This design was run with a modified .lib file in place of the original IHP SG13G2 PDK's. Gate delays, capacitances and power were changed (see the excerpt below), so these are not the results of the original IHP SG13G2. The PDK's .lef, .gds and wire RC files are unchanged.

===== src/rtl/demux_tdm_2ch.sv =====
// Two-channel TDM receiver: deserialises one serial stream into
// per-channel parallel words with valid strobes and a sync error flag.
module demux_tdm_2ch #(
  parameter int WIDTH = 8
) (
  input  logic             clk,
  input  logic             rst_n,
  input  logic             D,
  input  logic             EN,
  input  logic             SYNC,
  output logic [WIDTH-1:0] Q0,
  output logic [WIDTH-1:0] Q1,
  output logic             V0,
  output logic             V1,
  output logic             S,
  output logic             ERR
);

  localparam int CW = $clog2(WIDTH);

  typedef enum logic [1:0] {
    IDLE,
    CH0,
    CH1
  } state_t;

  state_t           state, state_n;
  logic [CW-1:0]    cnt, cnt_n;
  logic [WIDTH-1:0] sreg, sreg_n;
  logic [WIDTH-1:0] q0_n, q1_n;
  logic [WIDTH-1:0] word;
  logic             v0_n, v1_n, err_n;
  logic             last;

  assign word = {D, sreg[WIDTH-1:1]};
  assign last = (cnt == CW'(WIDTH-1));
  assign S    = (state == CH1);

  always_comb begin
    state_n = state;
    cnt_n   = cnt;
    sreg_n  = sreg;
    q0_n    = Q0;
    q1_n    = Q1;
    v0_n    = 1'b0;
    v1_n    = 1'b0;
    err_n   = 1'b0;
    if (EN) begin
      unique case (state)
        IDLE: begin
          if (SYNC) begin
            state_n = CH0;
            cnt_n   = CW'(1);
            sreg_n  = word;
          end
        end
        CH0, CH1: begin
          sreg_n = word;
          // a sync inside a frame restarts channel 0 on this bit
          if (SYNC) begin
            err_n   = 1'b1;
            state_n = CH0;
            cnt_n   = CW'(1);
          end else if (last) begin
            cnt_n = '0;
            if (state == CH0) begin
              q0_n    = word;
              v0_n    = 1'b1;
              state_n = CH1;
            end else begin
              q1_n    = word;
              v1_n    = 1'b1;
              state_n = IDLE;
            end
          end else begin
            cnt_n = cnt + CW'(1);
          end
        end
        default: begin
          state_n = IDLE;
          cnt_n   = '0;
        end
      endcase
    end
  end

  always_ff @(posedge clk or negedge rst_n) begin
    if (!rst_n) begin
      state <= IDLE;
      cnt   <= '0;
      sreg  <= '0;
      Q0    <= '0;
      Q1    <= '0;
      V0    <= 1'b0;
      V1    <= 1'b0;
      ERR   <= 1'b0;
    end else begin
      state <= state_n;
      cnt   <= cnt_n;
      sreg  <= sreg_n;
      Q0    <= q0_n;
      Q1    <= q1_n;
      V0    <= v0_n;
      V1    <= v1_n;
      ERR   <= err_n;
    end
  end

endmodule

===== config.mk =====
export PLATFORM = ihp-sg13g2
export DESIGN_NAME = demux_tdm_2ch
export DESIGN_NICKNAME = d
export VERILOG_FILES = /design/src/rtl/demux_tdm_2ch.sv
export SDC_FILE = /design/constraint.sdc
export NUM_CORES = 1
export LEC_CHECK = 0
export BUFFER_PORTS_ARGS = -buffer_cell sg13g2_buf_2
export CORE_MARGIN = 25
export CORE_UTILIZATION = 55
export CTS_BUF_LIST = sg13g2_buf_8
export CTS_CLUSTER_SIZE = 4
export DETAILED_ROUTE_END_ITERATION = 8
export GPL_TIMING_DRIVEN = 1
export HOLD_SLACK_MARGIN = 0.08
export LIB_FILES = /design/modified/sg13g2_stdcell_typ_1p20V_25C.lib
export PLACE_DENSITY = 0.81
export SLEW_MARGIN = 20
export SYNTH_ARGS = -nofsm -noshare
export SYNTH_HDL_FRONTEND = slang
export SYNTH_SLANG_ARGS = --single-unit

===== constraint.sdc =====
create_clock -name clk -period 4.74 [get_ports clk]
set_input_delay 0.711 -clock clk [delete_from_list [all_inputs] [get_ports clk]]
set_output_delay 0.711 -clock clk [all_outputs]
set_load 0.05 [all_outputs]

===== ihp-sg13g2_excerpts/config.mk =====
# Some lines of ihp-sg13g2/config.mk
# A value set with ?= is a default, which the design's own settings replace.
export DONT_USE_CELLS += \
sg13g2_lgcp_1 \
sg13g2_sighold \
sg13g2_slgcp_1 \
sg13g2_dfrbp_2
export CORE_MARGIN ?= 17.5
export PLACE_DENSITY ?= 0.65
export MIN_ROUTING_LAYER    ?= Metal2
export MAX_ROUTING_LAYER    ?= Metal5

===== ihp-sg13g2_excerpts/tech.lef =====
# Some lines of ihp-sg13g2/lef/sg13g2_tech.lef
LAYER Metal1
  TYPE ROUTING ;
  DIRECTION HORIZONTAL ;
  PITCH 0.42 ;
  WIDTH 0.16 ;
END Metal1
LAYER Metal2
  TYPE ROUTING ;
  DIRECTION VERTICAL ;
  PITCH 0.48 ;
  WIDTH 0.20 ;
END Metal2
LAYER Metal3
  TYPE ROUTING ;
  DIRECTION HORIZONTAL ;
  PITCH 0.42 ;
  WIDTH 0.20 ;
END Metal3
LAYER Metal4
  TYPE ROUTING ;
  DIRECTION VERTICAL ;
  PITCH 0.48 ;
  WIDTH 0.20 ;
END Metal4
LAYER Metal5
  TYPE ROUTING ;
  DIRECTION HORIZONTAL ;
  PITCH 0.42 ;
  WIDTH 0.20 ;
END Metal5
# Some lines of ihp-sg13g2/lef/sg13g2_stdcell.lef
SITE CoreSite
  CLASS CORE ;
  SIZE 0.48 BY 3.78 ;
END CoreSite

===== ihp-sg13g2_excerpts/setRC.tcl =====
# Some lines of ihp-sg13g2/setRC.tcl
# Resistance in kohm and capacitance in pF, per um of wire. Final timing uses extracted values instead.
set_layer_rc -layer Metal2 -resistance 2.53519E-03 -capacitance 1.69121E-04
set_layer_rc -layer Metal3 -resistance 1.54329E-03 -capacitance 1.82832E-04
set_layer_rc -layer Metal4 -resistance 6.31424E-04 -capacitance 1.66454E-04
set_layer_rc -layer Metal5 -resistance 6.84051E-04 -capacitance 8.57431E-05
set_wire_rc -signal -resistance 2.07259E-03 -capacitance 1.73072E-04
set_wire_rc -clock -resistance 2.48603E-03 -capacitance 1.44812E-04

===== ihp-sg13g2_excerpts/modified/cells.lib =====
/* modified .lib (not the original values) */
/* An excerpt, not the whole library; the values are the modified ones that the flow read. Cells:
   for some kinds of gate, the type with the most instances after synthesis of run 1. It also covers
   part of the worst setup path after synthesis of run 1. Delay tables are given for some arcs of
   that path, cut to the rows and columns near its slews and loads. Where several tables fit an
   arc's edges, the slowest sets its delay; tables that set no delay on this path are left out.
   Further tables are examples, with their first few index points only. Everything else is left out.
   */
/* /design/modified/sg13g2_stdcell_typ_1p20V_25C.lib (modified) */
library (sg13g2_stdcell_typ_1p20V_25C) {
  delay_model : table_lookup;
  capacitive_load_unit (1,pf);
  leakage_power_unit : "1pW";
  time_unit : "1ns";
  voltage_unit : "1V";
  nom_voltage : 1.2;
  power_lut_template (POWER_7x7ds1) {
    variable_1 : input_transition_time;
    variable_2 : total_output_net_capacitance;
  }
  lu_table_template (TIMING_DELAY_7x7ds1) {
    variable_1 : input_net_transition;
    variable_2 : total_output_net_capacitance;
  }
  power_lut_template (passive_POWER_7x1ds1) {
    variable_1 : input_transition_time;
  }
  cell (sg13g2_a21oi_1) {
    area : 9.072;
    cell_leakage_power : 165.992;
    pin (Y) {
      direction : "output";
      function : "!((A1*A2)+B1)";
      timing () {
        related_pin : "A1";
        timing_sense : negative_unate;
        timing_type : combinational;
        cell_rise (TIMING_DELAY_7x7ds1) {
          index_1 ("0.0186, 0.0966");
          index_2 ("0.001, 0.0234, 0.039");
          values ( \
            "0.0656743, 0.250184, 0.37623", \
            "0.101707, 0.295627, 0.422267" \
          );
        }
      }
    }
    pin (A1) {
      direction : "input";
      capacitance : 0.00331531;
    }
    pin (A2) {
      direction : "input";
      capacitance : 0.00335444;
    }
    pin (B1) {
      direction : "input";
      capacitance : 0.00316612;
    }
  }
  cell (sg13g2_and3_1) {
    area : 12.7008;
    cell_leakage_power : 189.194;
    pin (X) {
      direction : "output";
      function : "(A*B*C)";
      timing () {
        related_pin : "C";
        timing_sense : positive_unate;
        timing_type : combinational;
        cell_rise (TIMING_DELAY_7x7ds1) {
          index_1 ("0.6408, 1.263, 2.5074");
          index_2 ("0.001, 0.0234");
          values ( \
            "0.407422, 0.560948", \
            "0.511268, 0.6903", \
            "0.647901, 0.86718" \
          );
        }
      }
    }
    pin (A) {
      direction : "input";
      capacitance : 0.00256108;
    }
    pin (B) {
      direction : "input";
      capacitance : 0.00253955;
    }
    pin (C) {
      direction : "input";
      capacitance : 0.0025477;
    }
  }
  cell (sg13g2_buf_4) {
    area : 14.5152;
    pin (X) {
      direction : "output";
      function : "A";
      timing () {
        related_pin : "A";
        timing_sense : positive_unate;
        timing_type : combinational;
        cell_rise (TIMING_DELAY_7x7ds1) {
          index_1 ("0.0186, 0.0966");
          index_2 ("0.001, 0.0936, 0.156");
          values ( \
            "0.109837, 0.227032, 0.295266", \
            "0.174471, 0.293499, 0.361378" \
          );
        }
      }
    }
    pin (A) {
      direction : "input";
      capacitance : 0.00273959;
    }
  }
  cell (sg13g2_buf_8) {
    area : 23.5872;
    cell_leakage_power : 1717.87;
    pin (X) {
      direction : "output";
      function : "A";
      internal_power () {
        related_pin : "A";
        rise_power (POWER_7x7ds1) {
          index_1 ("0.0186, 0.0966, 0.174");
          index_2 ("0.001, 0.1872");
          values ( \
            "0.0202983, 0.0226198", \
            "0.0198985, 0.0215048", \
            "0.0201483, 0.0211686" \
          );
        }
      }
    }
    pin (A) {
      direction : "input";
      capacitance : 0.00633868;
    }
  }
  cell (sg13g2_dfrbpq_1) {
    area : 48.9888;
    cell_leakage_power : 730.038;
    pin (Q) {
      direction : "output";
      function : "IQ";
      timing () {
        related_pin : "CLK";
        timing_sense : non_unate;
        timing_type : rising_edge;
        cell_rise (TIMING_DELAY_7x7ds1) {
          index_1 ("0.0186, 0.0966");
          index_2 ("0.001, 0.0234, 0.039");
          values ( \
            "0.26573, 0.376645, 0.450282", \
            "0.329601, 0.441493, 0.515328" \
          );
        }
      }
    }
    pin (CLK) {
      direction : "input";
      capacitance : 0.00243732;
      internal_power () {
        rise_power (passive_POWER_7x1ds1) {
          index_1 ("0.0186, 0.0966, 0.174");
          values ( \
            "0.0102735, 0.00991427, 0.00993882" \
          );
        }
      }
    }
    pin (D) {
      direction : "input";
      capacitance : 0.00124927;
    }
    pin (RESET_B) {
      direction : "input";
      capacitance : 0.00447626;
    }
    ff (IQ,IQN) {
      clear : "RESET_B'";
      clocked_on : "CLK";
      next_state : "D";
    }
  }
  cell (sg13g2_inv_1) {
    area : 5.4432;
    cell_leakage_power : 131.047;
    pin (Y) {
      direction : "output";
      function : "!(A)";
      timing () {
        related_pin : "A";
        timing_sense : negative_unate;
        timing_type : combinational;
        cell_fall (TIMING_DELAY_7x7ds1) {
          index_1 ("0.0186, 0.0966, 0.174");
          index_2 ("0.001, 0.0234");
          values ( \
            "0.023264, 0.0844134", \
            "0.0464305, 0.137884", \
            "0.058976, 0.177717" \
          );
        }
      }
    }
    pin (A) {
      direction : "input";
      capacitance : 0.00246601;
    }
  }
  cell (sg13g2_mux2_1) {
    area : 18.144;
    cell_leakage_power : 312.851;
    pin (X) {
      direction : "output";
      function : "(!S*A0)+(S*A1)";
      timing () {
        related_pin : "S";
        timing_sense : negative_unate;
        timing_type : combinational;
        when : "(A0 * !A1)";
        cell_fall (TIMING_DELAY_7x7ds1) {
          index_1 ("0.0186, 0.0966, 0.174");
          index_2 ("0.001, 0.0234, 0.039");
          values ( \
            "0.250879, 0.370478, 0.435868", \
            "0.311306, 0.430775, 0.496385", \
            "0.349811, 0.469067, 0.534947" \
          );
        }
      }
      internal_power () {
        related_pin : "S";
        rise_power (POWER_7x7ds1) {
          index_1 ("0.0186, 0.0966, 0.174");
          index_2 ("0.001, 0.0234, 0.039");
          values ( \
            "0.00653527, 0.00680931, 0.00682911", \
            "0.00646951, 0.00672965, 0.00677169", \
            "0.00644705, 0.00665621, 0.00670056" \
          );
        }
      }
    }
    pin (A0) {
      direction : "input";
      capacitance : 0.00305861;
    }
    pin (A1) {
      direction : "input";
      capacitance : 0.00317307;
    }
    pin (S) {
      direction : "input";
      capacitance : 0.00555534;
    }
  }
  cell (sg13g2_nand2_1) {
    area : 7.2576;
    cell_leakage_power : 111.306;
    pin (Y) {
      direction : "output";
      function : "!(A*B)";
      timing () {
        related_pin : "A";
        timing_sense : negative_unate;
        timing_type : combinational;
        cell_rise (TIMING_DELAY_7x7ds1) {
          index_1 ("0.0186, 0.0966");
          index_2 ("0.001, 0.0234");
          values ( \
            "0.0372575, 0.142451", \
            "0.0716772, 0.212401" \
          );
        }
      }
    }
    pin (A) {
      direction : "input";
      capacitance : 0.00323224;
    }
    pin (B) {
      direction : "input";
      capacitance : 0.00333549;
    }
  }
  cell (sg13g2_nor2_1) {
    area : 7.2576;
    cell_leakage_power : 154.238;
    pin (Y) {
      direction : "output";
      function : "!(A+B)";
      timing () {
        related_pin : "A";
        timing_sense : negative_unate;
        timing_type : combinational;
        cell_rise (TIMING_DELAY_7x7ds1) {
          index_1 ("0.0186, 0.0966, 0.174");
          index_2 ("0.0234, 0.039, 0.0648");
          values ( \
            "0.316438, 0.480734, 0.751909", \
            "0.373393, 0.538241, 0.810514", \
            "0.423089, 0.59004, 0.86249" \
          );
        }
      }
    }
    pin (A) {
      direction : "input";
      capacitance : 0.00328393;
    }
    pin (B) {
      direction : "input";
      capacitance : 0.00315258;
    }
  }
  cell (sg13g2_o21ai_1) {
    area : 9.072;
    cell_leakage_power : 350.793;
    pin (Y) {
      direction : "output";
      function : "!((A1+A2)*B1)";
      timing () {
        related_pin : "A1";
        timing_sense : negative_unate;
        timing_type : combinational;
        cell_rise (TIMING_DELAY_7x7ds1) {
          index_1 ("0.0186, 0.0966, 0.174");
          index_2 ("0.001, 0.0234, 0.039");
          values ( \
            "0.116973, 0.391347, 0.579222", \
            "0.16686, 0.448056, 0.636426", \
            "0.199297, 0.496589, 0.685648" \
          );
        }
      }
    }
    pin (A1) {
      direction : "input";
      capacitance : 0.00316926;
    }
    pin (A2) {
      direction : "input";
      capacitance : 0.00314016;
    }
    pin (B1) {
      direction : "input";
      capacitance : 0.00301705;
    }
  }
  cell (sg13g2_or3_1) {
    area : 12.7008;
    cell_leakage_power : 253.6;
    pin (X) {
      direction : "output";
      function : "(A+B+C)";
      timing () {
        related_pin : "A";
        timing_sense : positive_unate;
        timing_type : combinational;
        cell_rise (TIMING_DELAY_7x7ds1) {
          index_1 ("0.0186, 0.0966, 0.174");
          index_2 ("0.001, 0.0234, 0.039");
          values ( \
            "0.0890878, 0.182432, 0.242752", \
            "0.14551, 0.239398, 0.299663", \
            "0.18387, 0.279265, 0.339477" \
          );
        }
      }
    }
    pin (A) {
      direction : "input";
      capacitance : 0.00246452;
    }
    pin (B) {
      direction : "input";
      capacitance : 0.00240125;
    }
    pin (C) {
      direction : "input";
      capacitance : 0.00228293;
    }
  }
  cell (sg13g2_xor2_1) {
    area : 14.5152;
    cell_leakage_power : 491.613;
    pin (X) {
      direction : "output";
      function : "(A^B)";
      timing () {
        related_pin : "A";
        timing_sense : non_unate;
        timing_type : combinational;
        cell_rise (TIMING_DELAY_7x7ds1) {
          index_1 ("0.0186, 0.0966");
          index_2 ("0.001, 0.0234");
          values ( \
            "0.0651861, 0.21164", \
            "0.096947, 0.248381" \
          );
        }
      }
    }
    pin (A) {
      direction : "input";
      capacitance : 0.00453876;
    }
    pin (B) {
      direction : "input";
      capacitance : 0.00405713;
    }
  }
}

(results with the modified .lib)
== Yosys cells after proc, flatten, opt, wreduce, memory -nomap -nowiden ==
Cells that the tools add are included.

* Flip-flop bits (word level): 32
* Bits in latches: 0
* RAM bits: 0
* Memory bits (read-only): 0
* Input port bits: 5
* Output and inout bits: 20
* Word-level logic and storage cells: 48
* Memories: 0

* Add/subtract/negate cells: 1
* Multiply operators: 0
* Div/mod/pow operators: 0
* Order comparisons: 0
* Equality and inequality tests: 5
* Shift operators: 0
* Muxes and demuxes: 24
* Bitwise logic cells: 2
* Reductions and logical operators: 8

{| class="wikitable"
|+ Operators by type and width
! operator !! count
|-
| $pmux 8 s2 || 1
|-
| $mux 1 || 13
|-
| $reduce_and 5->1 || 2
|-
| $mux 3 || 3
|-
| $mux 2 || 4
|-
| $mux 8 || 1
|-
| $pmux 3 s2 || 1
|-
| $reduce_and 3->1 || 2
|-
| $pmux 2 s2 || 1
|-
| $add 3x1->3 const B || 1
|-
| $eq 3x3->1 const B || 1
|-
| $ne 3x3->1 const B || 1
|-
| $eq 2x1->1 const B || 1
|-
| $eq 2x2->1 const B || 1
|-
| $logic_not 2->1 || 1
|-
| $ne 2x2->1 const B || 1
|-
| $not 1->1 || 2
|-
| $reduce_and 2->1 || 1
|-
| $reduce_bool 2->1 || 1
|-
| $reduce_or 2->1 || 1
|}

== Longest topological paths before layout ==
Gate-level depths: netlist of run 1.

* Word-level depth: 6
* Gate-level depth with buffers: 6
* Gate-level depth less buffers: 4

== Least setup slack after synthesis of run 1 ==
Ideal clock, no wire load.

* Kind: reg-to-reg
* Start: register state[1]
* End: register Q1[0]
* Arrival time: 2.056 ns
* Data required time: 4.507 ns
* Setup slack: 2.451 ns
* Stages on the path, launching flop included: 7
* Path buffers: 2
* Cell sequence: dfrbpq_1 -> buf_4 -> inv_1 -> nor2_1 -> and3_1 -> buf_8 -> mux2_1

* Word-level cells in the longest chain between the ends: 3
* Elaborated cells between the ends (all ways): 5

{| class="wikitable"
|+ RTL lines
! item !! RTL line !! RTL
|-
| from (decl) || 27 || <nowiki>state_t state, state_n;</nowiki>
|-
| from (signal assigned) || 98 || <nowiki>state <= state_n;</nowiki>
|-
| $eq 2x2->1 || n/a ||
|-
| net S || 15 || <nowiki>output logic S,</nowiki>
|-
| $reduce_or 2->1 || 49 || <nowiki>unique case (state)</nowiki>
|-
| $reduce_and 5->1 (no line) || n/a ||
|-
| to (signal assigned) || 102 || <nowiki>Q1 <= q1_n;</nowiki>
|-
| to (decl) || 12 || <nowiki>output logic [WIDTH-1:0] Q1,</nowiki>
|}

The timed path passes the listed nets, and every way through them passes these cells.
A chain may end at the register's enable or synchronous reset.

== Worst setup path after layout of run 1 ==
* Start: register cnt[0]
* End: register Q0[5]

* Word-level cells in the longest chain between the ends: 2

{| class="wikitable"
|+ RTL lines
! item !! RTL line !! RTL
|-
| from (decl) || 28 || <nowiki>logic [CW-1:0] cnt, cnt_n;</nowiki>
|-
| from (signal assigned) || 99 || <nowiki>cnt <= cnt_n;</nowiki>
|-
| $eq 3x3->1 || 36 || <nowiki>assign last = (cnt == CW'(WIDTH-1));</nowiki>
|-
| $reduce_and 5->1 (no line) || n/a ||
|-
| to (signal assigned) || 101 || <nowiki>Q0 <= q0_n;</nowiki>
|-
| to (decl) || 11 || <nowiki>output logic [WIDTH-1:0] Q0,</nowiki>
|}

No other way between the ends.

== The excerpt's cells in the synthesized netlist of run 1 ==
{| class="wikitable"
|+ Cells by type
! cell type !! count !! area (um^2)
|-
| dfrbpq_1 || 31 || 1518.7
|-
| mux2_1 || 24 || 435.5
|-
| a21oi_1 || 5 || 45.4
|-
| buf_8 || 4 || 94.3
|-
| o21ai_1 || 4 || 36.3
|-
| nand2_1 || 4 || 29.0
|-
| and3_1 || 3 || 38.1
|-
| buf_4 || 2 || 29.0
|-
| nor2_1 || 2 || 14.5
|-
| inv_1 || 2 || 10.9
|-
| xor2_1 || 1 || 14.5
|-
| or3_1 || 1 || 12.7
|-
| types not in the excerpt (12) || 18 || 179.6
|-
| total || 101 || 2458.5
|}

== Cell delays on the worst setup path before layout of run 1 ==
Ideal clock, no wire load.

* Kind: reg-to-reg
* Launch clock arrival: 0.0000 ns

{| class="wikitable"
|+ Arcs
! cell type !! timing arc !! transitions !! input transition (ns) !! load (pF) !! cell delay (ns)
|-
| dfrbpq_1 || CLK->Q || rise->rise || 0.0000 || 0.0029 || 0.2597
|-
| buf_4 || A->X || rise->rise || 0.0413 || 0.0278 || 0.1626
|-
| inv_1 || A->Y || rise->fall || 0.0702 || 0.0059 || 0.0563
|-
| nor2_1 || A->Y || fall->rise || 0.0399 || 0.0526 || 0.6396
|-
| and3_1 || C->X || rise->rise || 0.8086 || 0.0064 || 0.4744
|-
| buf_8 || A->X || rise->rise || 0.1066 || 0.0461 || 0.1780
|-
| mux2_1 || S->X || rise->fall || 0.0616 || 0.0013 || 0.2855
|}

* Arrival time: 2.0561 ns
* Data required time: 4.5068 ns
* Setup slack: 2.4506 ns

(results with the modified .lib)
==> results.cfg, run 1 <==
[outcome]
status = finished, final reports clean

[grt]
overflow = 0
initial_antenna_violation_count = 0
grt_start_max_net_pins = 9
wire_length_of_the_first_global_routing_pass_um = 6199
global_route.usage.total_pct = 4.206
via_count_of_the_first_global_routing_pass = 906

[power]
post-layout-total-power_mw = 0.7253
power_density_nw_per_um2 = 257.4
p_leak_nw = 222.0
power.ir.vdd_worst_mv = 0.9291

[clock_network]
post_cts_resize_count = 0
cts.repair_timing.setup_buffer_count = 0
tritoncts = done
htree_num_levels = 3
worst_skew_pair.late_latency_ns = 0.25
clock_tree.root_cell = sg13g2_buf_8
cts.hold.buffers_added = 0
path_clk_slew_ns = 0.04
cts.path.max_buffers = 2
number_of_buffers_created_by_cts = 9
numClockSinks = 31

[route]
dr_total_vias = 882
wirelength_um = 3882
drc = 0
vias_per_cell = 6.485
first_pass_iters = 4
drt_iter0_markers = 63
drtAntennaViolNets = 0
routed_wire_length_per_instance_um = 28.54

[place]
port_buffers = 24
detailedPlacementHpwl_um = 3093
pre_cts_slack_ns = 1.955
gp_congestion = 0.5081
placed_cell_area_sq_um = 2600

[timing]
final_min_period_over_clock_period_pct = 53.65
timing.final.ws_setup_ns = 2.197
setup_viol = 0
hold_slack_ns = 0.5749
worst_slew_pin_slew_ns = 0.7103
timing_max_transition_violations_final = 0
clock.fmax_ghz = 0.3933
finalHoldViolations = 0
tns_ns = 0
fin_skew_ns = 0.002548
max_slew_margin_pct = 71.67
period_needed_ns = 2.543
drv_fanout = 0
setup_repair_after_global_routing_missed_its_margin = false

[die]
die_h_um = 116.9
core_area_sq_um = 4257
initial_standard_cell_utilization_of_the_core_pct = 57.76
floorplan.tapcells = 0
core.rowCount = 17
i_o_pin_count = 25
fp.dieArea_sq_um = 13660
die_width_um = 116.9

[synthesis]
total_of_flip_flops_plus_latches_after_synthesis = 31
cell_count_after_synthesis = 101
syn_nets = 106
ys_types = 24
synth_warnings = 1
syn_area_sq_um = 2459
synth_top_area_cell = sg13g2_dfrbpq_1
post_synth_main_area_contributors = sg13g2_dfrbpq_1 (62%), sg13g2_mux2_1 (18%), sg13g2_buf_8 (3.8%)
avg_cell_area_syn_sq_um = 24.34
synth_top_area_share_pct = 61.77
synth-seq-area-share_pct = 61.77
synthFlopType = sg13g2_dfrbpq_1

[min_path]
hold_path_depth = 1
hold-path-endpoint = Q0[2]$_DFFE_PN0P_
worstHoldStart = Q0[2]$_DFFE_PN0P_
hold_path_class = flop to flop

[setup_path]
timing.critical_path.to_type = flop
critical_path_arrival_ns = 2.57
worst_reg2reg_path_startpoint = cnt[0]$_DFFE_PN0P_
worst-setup-path-type = flop to flop
critical_path.max_fanout = 8
worst_reg2reg_setup_slack_ns = 2.20
crit-reg2reg-capture = Q0[5]$_DFFE_PN0P_
startpoint_type = flop
r2r_cells = 5
worst_ep_required_time_ns = 4.77

[cells_and_area]
antennaDiodeCount = 0
layout-drive-gt1-share_pct = 25.74
filler_cell_count = 201
syn_to_final_growth_pct = 14.61
finish.instance_area_sq_um = 2818
final_nets = 142

[run]
max-cap-violations = 0
[Yosys cell counts, types with 2 or more instances]
cell type and instances:
sg13g2_and3_1 3, sg13g2_buf_8 4, sg13g2_buf_4 2, sg13g2_nand3_1 3
sg13g2_nand2b_1 2, sg13g2_a21oi_1 5, sg13g2_nor2_1 2, sg13g2_inv_1 2
sg13g2_dfrbpq_1 31, sg13g2_nand2_1 4, sg13g2_o21ai_1 4, sg13g2_and2_1 3
sg13g2_buf_2 2, sg13g2_mux2_1 24
[report_power, final]
group	internal, mW	switching [mW]
clock	0.0765	0.0581
combinational	0.0432	0.0904
sequential	0.417	0.0404
total	0.536	0.189
[layout make-up]
cell class | instances | area (sq um) | area share [%]
clock buffers | 9 | 212.3 | 7.534
multi-input cells | 59 | 780.2 | 27.69
clock inverters | 1 | 5.443 | 0.1932
repair buffers | 34 | 290.3 | 10.30
inverters | 2 | 10.89 | 0.3863
flip-flops and latches | 31 | 1519 | 53.90
[layout by cell type (no fill, tap or decap)]
cell type        count
sg13g2_a21o_1        1
sg13g2_a21oi_1       5
sg13g2_a221oi_1      1
sg13g2_a22oi_1       1
sg13g2_and2_1        3
sg13g2_and3_1        3
sg13g2_buf_1        10
sg13g2_buf_2        24
sg13g2_buf_8         9
sg13g2_dfrbpq_1     31
sg13g2_inv_1         3
sg13g2_mux2_1       24
sg13g2_nand2_1       4
sg13g2_nand2b_1      2
sg13g2_nand3_1       3
sg13g2_nand4_1       1
sg13g2_nor2_1        2
sg13g2_nor2b_1       1
sg13g2_nor2b_2       1
sg13g2_o21ai_1       4
sg13g2_or2_2         1
sg13g2_or3_1         1
sg13g2_xor2_1        1
[cell families after synthesis]
family	Yosys count	synth area share, %
compound gates	12	4.869
xor+xnor	1	0.5904
buf+inv	11	6.495
flops	31	61.77
mux	24	17.71
simple gates	22	8.561
[per-layer routing]
| layer | global-route usage (%) | routed length, um |
|---|---|---|
| Metal5 | 0 | 0 |
| Metal4 | 0.1015 | 115 |
| Metal3 | 6.061 | 1588 |
| Metal2 | 11.30 | 2178 |
[how the worst max path moves through the flow]
stage | end | depth (start not counted) | slack (ns) | start
floorplan | Q1[0]$_DFFE_PN0P_ | 6 | 2.45 | state[1]$_DFFE_PN0P_
global placement | Q0[4]$_DFFE_PN0P_ | 6 | 2.05 | SYNC
detailed placement | Q0[5]$_DFFE_PN0P_ | 6 | 1.96 | SYNC
CTS | Q0[5]$_DFFE_PN0P_ | 5 | 2.19 | cnt[0]$_DFFE_PN0P_
global route | Q0[5]$_DFFE_PN0P_ | 5 | 1.96 | cnt[0]$_DFFE_PN0P_
finish | Q0[5]$_DFFE_PN0P_ | 5 | 2.20 | cnt[0]$_DFFE_PN0P_
[registers in the layout, indices dropped and copies added, names as in the netlist]
signal,count
V0,1
V1,1
Q0,8
state,2
Q1,8
ERR,1
sreg,7
cnt,3
[stage by stage]
| step | std cells | util [%] |
|---|---|---|
| 6_report | 136 | 66.20 |
| 5_1_grt | 136 | 66.20 |
| 4_1_cts | 136 | 66.20 |
| 3_5_place_dp | 126 | 61.08 |
| 3_3_place_gp | 126 | 61.08 |
| 2_1_floorplan | 101 | - |
[worst max-delay path, stage by stage (launching register included)]
cell and delay, ns:
sg13g2_dfrbpq_1 0.45, sg13g2_nor2b_2 0.37, sg13g2_and3_1 0.32, sg13g2_and3_1 0.45, sg13g2_buf_1 0.34, sg13g2_mux2_1 0.40
Power figures use the tool's default switching activity.
==> inputs of run 2 (changes only) <==
Clock period 4.74 ns to 2.5 ns, I/O delays scaled along.
(results with the modified .lib)
==> run 2 against run 1 <==
  * Sequential share of layout area down 0.10 points
  * Global-route usage is essentially flat
  * Count of clock-buffer cells in the layout unchanged
  * Routed wire length down 0.26%
  * Sequential power is 89% higher
  * Design area is 0.19% higher
  * Setup slack worse by 2.1 ns
  * Total power increased by 90%
  * Largest power group unchanged
  * Clock power rose by 95%
  * Critical endpoint is now Q0[7]$_DFFE_PN0P_
==> results.cfg, run 2 (same netlist as run 1, synthesis figures left out) <==
[route]
vias_per_cell = 6.581
drt_iter0_markers = 58
drtAntennaViolNets = 0
wirelength_um = 3872
dr_total_vias = 895
routed_wire_length_per_instance_um = 28.47
first_pass_iters = 4
drc = 0

[setup_path]
critical_path.max_fanout = 8
timing.critical_path.to_type = flop
worst-setup-path-type = flop to flop
critical_path_arrival_ns = 2.39
startpoint_type = flop
worst_ep_required_time_ns = 2.54

[power]
power_density_nw_per_um2 = 488.3
power.ir.vdd_worst_mv = 3.232
p_leak_nw = 220.1

[outcome]
status = finished, final reports clean

[timing]
setup_repair_after_global_routing_missed_its_margin = false
timing_max_transition_violations_final = 0
max_slew_margin_pct = 71.70
finalHoldViolations = 0
hold_slack_ns = 0.5143
final_min_period_over_clock_period_pct = 94.14
clock.fmax_ghz = 0.4249
tns_ns = 0
period_needed_ns = 2.354
worst_slew_pin_slew_ns = 0.7095
setup_viol = 0
fin_skew_ns = 0.002977
drv_fanout = 0

[die]
floorplan.tapcells = 0
die_width_um = 116.9
fp.dieArea_sq_um = 13660
die_h_um = 116.9
initial_standard_cell_utilization_of_the_core_pct = 57.76
core.rowCount = 17
i_o_pin_count = 25
core_area_sq_um = 4257

[clock_network]
number_of_buffers_created_by_cts = 9
worst_skew_pair.late_latency_ns = 0.25
tritoncts = done
cts.repair_timing.setup_buffer_count = 0
numClockSinks = 31
cts.path.max_buffers = 2
cts.hold.buffers_added = 0
htree_num_levels = 3
clock_tree.root_cell = sg13g2_buf_8
path_clk_slew_ns = 0.04
post_cts_resize_count = 0

[cells_and_area]
final_nets = 142
number_of_standard_cells_in_the_layout_taps_in_and_fillers_out = 136
syn_to_final_growth_pct = 14.83
filler_cell_count = 201
antennaDiodeCount = 0
layout-drive-gt1-share_pct = 27.94
largestRegisters = Q0 x8, Q1 x8, sreg x7
layout_commonest_cell = sg13g2_dfrbpq_1
most_frequent_cells_in_the_layout = sg13g2_dfrbpq_1 (31), sg13g2_buf_2 (27), sg13g2_mux2_1 (24)

[min_path]
hold_path_class = input port to flop

[run]
max-cap-violations = 0

[grt]
wire_length_of_the_first_global_routing_pass_um = 6170
via_count_of_the_first_global_routing_pass = 910
grt_start_max_net_pins = 9
global_route.usage.total_pct = 4.184
initial_antenna_violation_count = 0
overflow = 0

[place]
port_buffers = 24
detailedPlacementHpwl_um = 2921
gp_congestion = 0.4978
number_of_placed_instances_with_taps_included = 126
==> run 2: worst paths after layout <==
path / from / endpoint / slack (ns) / depth (start not counted)
max: cnt[0]$_DFFE_PN0P_ / Q0[7]$_DFFE_PN0P_ / 0.15 / 5
min: D / Q1[7]$_DFFE_PN0P_ / 0.51 / 2
max reg2reg: cnt[0]$_DFFE_PN0P_ / Q0[7]$_DFFE_PN0P_ / 0.15 / 5
min reg2reg: cnt[2]$_DFFE_PN0P_ / cnt[2]$_DFFE_PN0P_ / 0.57 / 2
max in group asynchronous: rst_n / sreg[6]$_DFFE_PN0P_ / 1.23 / 3
min in group asynchronous: rst_n / state[1]$_DFFE_PN0P_ / 0.53 / 1
==> run 2: power by group <==
part / switching (mW) / total [mW] / internal [mW]
logic: 0.170 / 0.252 / 0.0819
registers: 0.0738 / 0.864 / 0.790
clock network: 0.118 / 0.263 / 0.145
total: 0.362 / 1.38 / 1.02
==> run 2: cell type report <==
cell class | instances | area [sq um] | area share (%)
Sequential cell | 31 | 1519 | 53.79
Timing Repair Buffer | 34 | 295.7 | 10.48
Clock buffer | 9 | 212.3 | 7.519
Multi-Input combinational cell | 59 | 780.2 | 27.63
Inverter | 2 | 10.89 | 0.3856
Clock inverter | 1 | 5.443 | 0.1928
==> run 2: worst max-delay path, stage by stage, from the launching register on <==
cell             delay (ns)
sg13g2_dfrbpq_1        0.45
sg13g2_nor2b_2         0.37
sg13g2_and3_1          0.34
sg13g2_and3_1          0.33
sg13g2_buf_1           0.28
sg13g2_mux2_1          0.38
==> run 2: per-layer routing <==
metal / vias up / wire length, um / track usage (%)
Metal3: 38 / 1664 / 6.112
Metal2: 411 / 2033 / 10.96
Metal4: 0 / 174 / 0.2707
Metal1: 446 / - / -
Metal5: - / 0 / 0
==> run 2: per-stage QoR <==
stage | total power, mW | utilization (%) | worst slack, ns | instance area, sq um
3_3_place_gp | 1.114 | 61.21 | 0.3116 | 2605
4_1_cts | 1.389 | 66.33 | 0.1603 | 2823
2_1_floorplan | 1.057 | - | 0.2106 | 2459
5_1_grt | 1.439 | 66.33 | 0.01529 | 2823
6_report | 1.379 | 66.33 | 0.1465 | 2823
3_5_place_dp | 1.126 | 61.21 | 0.1712 | 2605
==> inputs of run 3 (changes only) <==
==> constraint.sdc (replaced) <==
create_clock -name clk -period 2.5 [get_ports clk]
set_input_delay 0.375 -clock clk [delete_from_list [all_inputs] [get_ports clk]]
set_output_delay 0.375 -clock clk [all_outputs]
set_load 0.1 [all_outputs]
(results with the modified .lib)
==> run 3 against run 2 <==
  * Hold slack got worse by 0.039 ns
  * Via count fell by 6.0%
  * Combinational power grew 40%
  * Global-route usage hardly changed
  * Register-to-register slack improved by 0.07 ns
  * Cell count is 0.74% higher
  * Critical path type unchanged
==> results.cfg, run 3 (same netlist as run 1, synthesis figures left out) <==
[cells_and_area]
final_nets = 143
number_of_standard_cells_in_the_layout_taps_in_and_fillers_out = 137
most_frequent_cells_in_the_layout = sg13g2_dfrbpq_1 (31), sg13g2_mux2_1 (24), sg13g2_buf_2 (24)
antennaDiodeCount = 0
layout_commonest_cell = sg13g2_dfrbpq_1
largestRegisters = Q0 x8, Q1 x8, sreg x7
final_util_pct = 66.45
layout-drive-gt1-share_pct = 26.28
syn_to_final_growth_pct = 15.06
filler_cell_count = 205

[clock_network]
number_of_buffers_created_by_cts = 9
cts.repair_timing.setup_buffer_count = 0
cts.hold.buffers_added = 0
numClockSinks = 31
worst_skew_pair.late_latency_ns = 0.25
path_clk_slew_ns = 0.04
clock_tree.root_cell = sg13g2_buf_8
post_cts_resize_count = 0
tritoncts = done
cts.path.max_buffers = 2
htree_num_levels = 3

[route]
drt_iter0_markers = 63
drtAntennaViolNets = 0
vias_per_cell = 6.139
drc = 0
wirelength_um = 3786
first_pass_iters = 4
dr_total_vias = 841
routed_wire_length_per_instance_um = 27.64

[place]
detailedPlacementHpwl_um = 2898
gp_congestion = 0.5153
port_buffers = 24
pre_cts_slack_ns = 0.2519
number_of_placed_instances_with_taps_included = 127

[timing]
period_needed_ns = 2.282
clock.fmax_ghz = 0.4382
timing.final.ws_setup_ns = 0.2179
setup_repair_after_global_routing_missed_its_margin = false
fin_skew_ns = 0.002753
finalHoldViolations = 0
timing_max_transition_violations_final = 0
final_min_period_over_clock_period_pct = 91.28
drv_fanout = 0
worst_slew_pin_slew_ns = 0.6443
setup_viol = 0
tns_ns = 0
max_slew_margin_pct = 74.31

[grt]
initial_antenna_violation_count = 0
grt_start_max_net_pins = 9
wire_length_of_the_first_global_routing_pass_um = 6091
global_route.usage.total_pct = 4.140
overflow = 0
via_count_of_the_first_global_routing_pass = 912

[setup_path]
worst-setup-path-type = flop to flop
startpoint_type = flop
timing.critical_path.to_type = flop
critical_path.max_fanout = 8
worst_ep_required_time_ns = 2.53
critical_path_arrival_ns = 2.31

[run]
max-cap-violations = 0

[die]
die_h_um = 116.9
initial_standard_cell_utilization_of_the_core_pct = 57.76
fp.dieArea_sq_um = 13660
i_o_pin_count = 25
floorplan.tapcells = 0
core.rowCount = 17
die_width_um = 116.9
core_area_sq_um = 4257

[power]
power.ir.vdd_worst_mv = 3.224
post-layout-total-power_mw = 1.477
p_leak_nw = 220.7
power_density_nw_per_um2 = 522.0

[min_path]
hold_path_class = input port to async pin

[outcome]
status = finished, final reports clean
-- run 3: changes by cell type in the layout (fill, tap and decap cells not counted) --
cell,before,now
sg13g2_nor2_1,2,1
sg13g2_buf_2,27,24
sg13g2_nor2_2,0,1
sg13g2_buf_1,7,11
-- run 3: worst paths after layout --
path                                          from             endpoint  slack, ns  cells after the start
worst max-delay path            cnt[0]$_DFFE_PN0P_    Q0[4]$_DFFE_PN0P_       0.22                      5
worst min-delay path                         rst_n  sreg[2]$_DFFE_PN0P_       0.48                      1
worst max register to register  cnt[0]$_DFFE_PN0P_    Q0[4]$_DFFE_PN0P_       0.22                      5
worst min register to register  cnt[2]$_DFFE_PN0P_   cnt[2]$_DFFE_PN0P_       0.57                      2
max in group asynchronous                    rst_n  sreg[4]$_DFFE_PN0P_       1.56                      2
min in group clk                                 D  sreg[7]$_DFFE_PN0P_       0.51                      2
-- run 3: final cells by class --
| class | count | area, sq um | area share, % |
|---|---|---|---|
| sequential | 31 | 1519 | 53.69 |
| multi-input combinational | 59 | 783.8 | 27.71 |
| timing repair buffer | 35 | 297.6 | 10.52 |
| clock buffer | 9 | 212.3 | 7.505 |
| inverter | 2 | 10.89 | 0.3849 |
| clock inverter | 1 | 5.443 | 0.1924 |
-- run 3: metrics by stage --
step | hold WS (ns) | cell area [sq um]
global route | 0.4862 | 2829
finish | 0.4757 | 2829
floorplan | 0.4964 | 2462
detailed placement | 0.5519 | 2611
global placement | 0.5516 | 2611
CTS | 0.4802 | 2829
-- run 3: layer usage --
layer	up-vias	wire, um	track usage (%)
Metal5	-	0	0
Metal4	0	58	0
Metal3	20	1677	6.864
Metal2	377	2049	10.05
Metal1	444	-	-
-- run 3: power breakdown --
part	internal (mW)	switching, mW
logic	0.0816	0.271
registers	0.790	0.0711
clock network	0.145	0.118
-- run 3: critical path, stage by stage, from the launching register on --
cell and delay [ns]:
sg13g2_dfrbpq_1 0.44, sg13g2_nor2b_2 0.36, sg13g2_and3_1 0.32, sg13g2_and3_1 0.26
sg13g2_buf_1 0.28, sg13g2_mux2_1 0.40
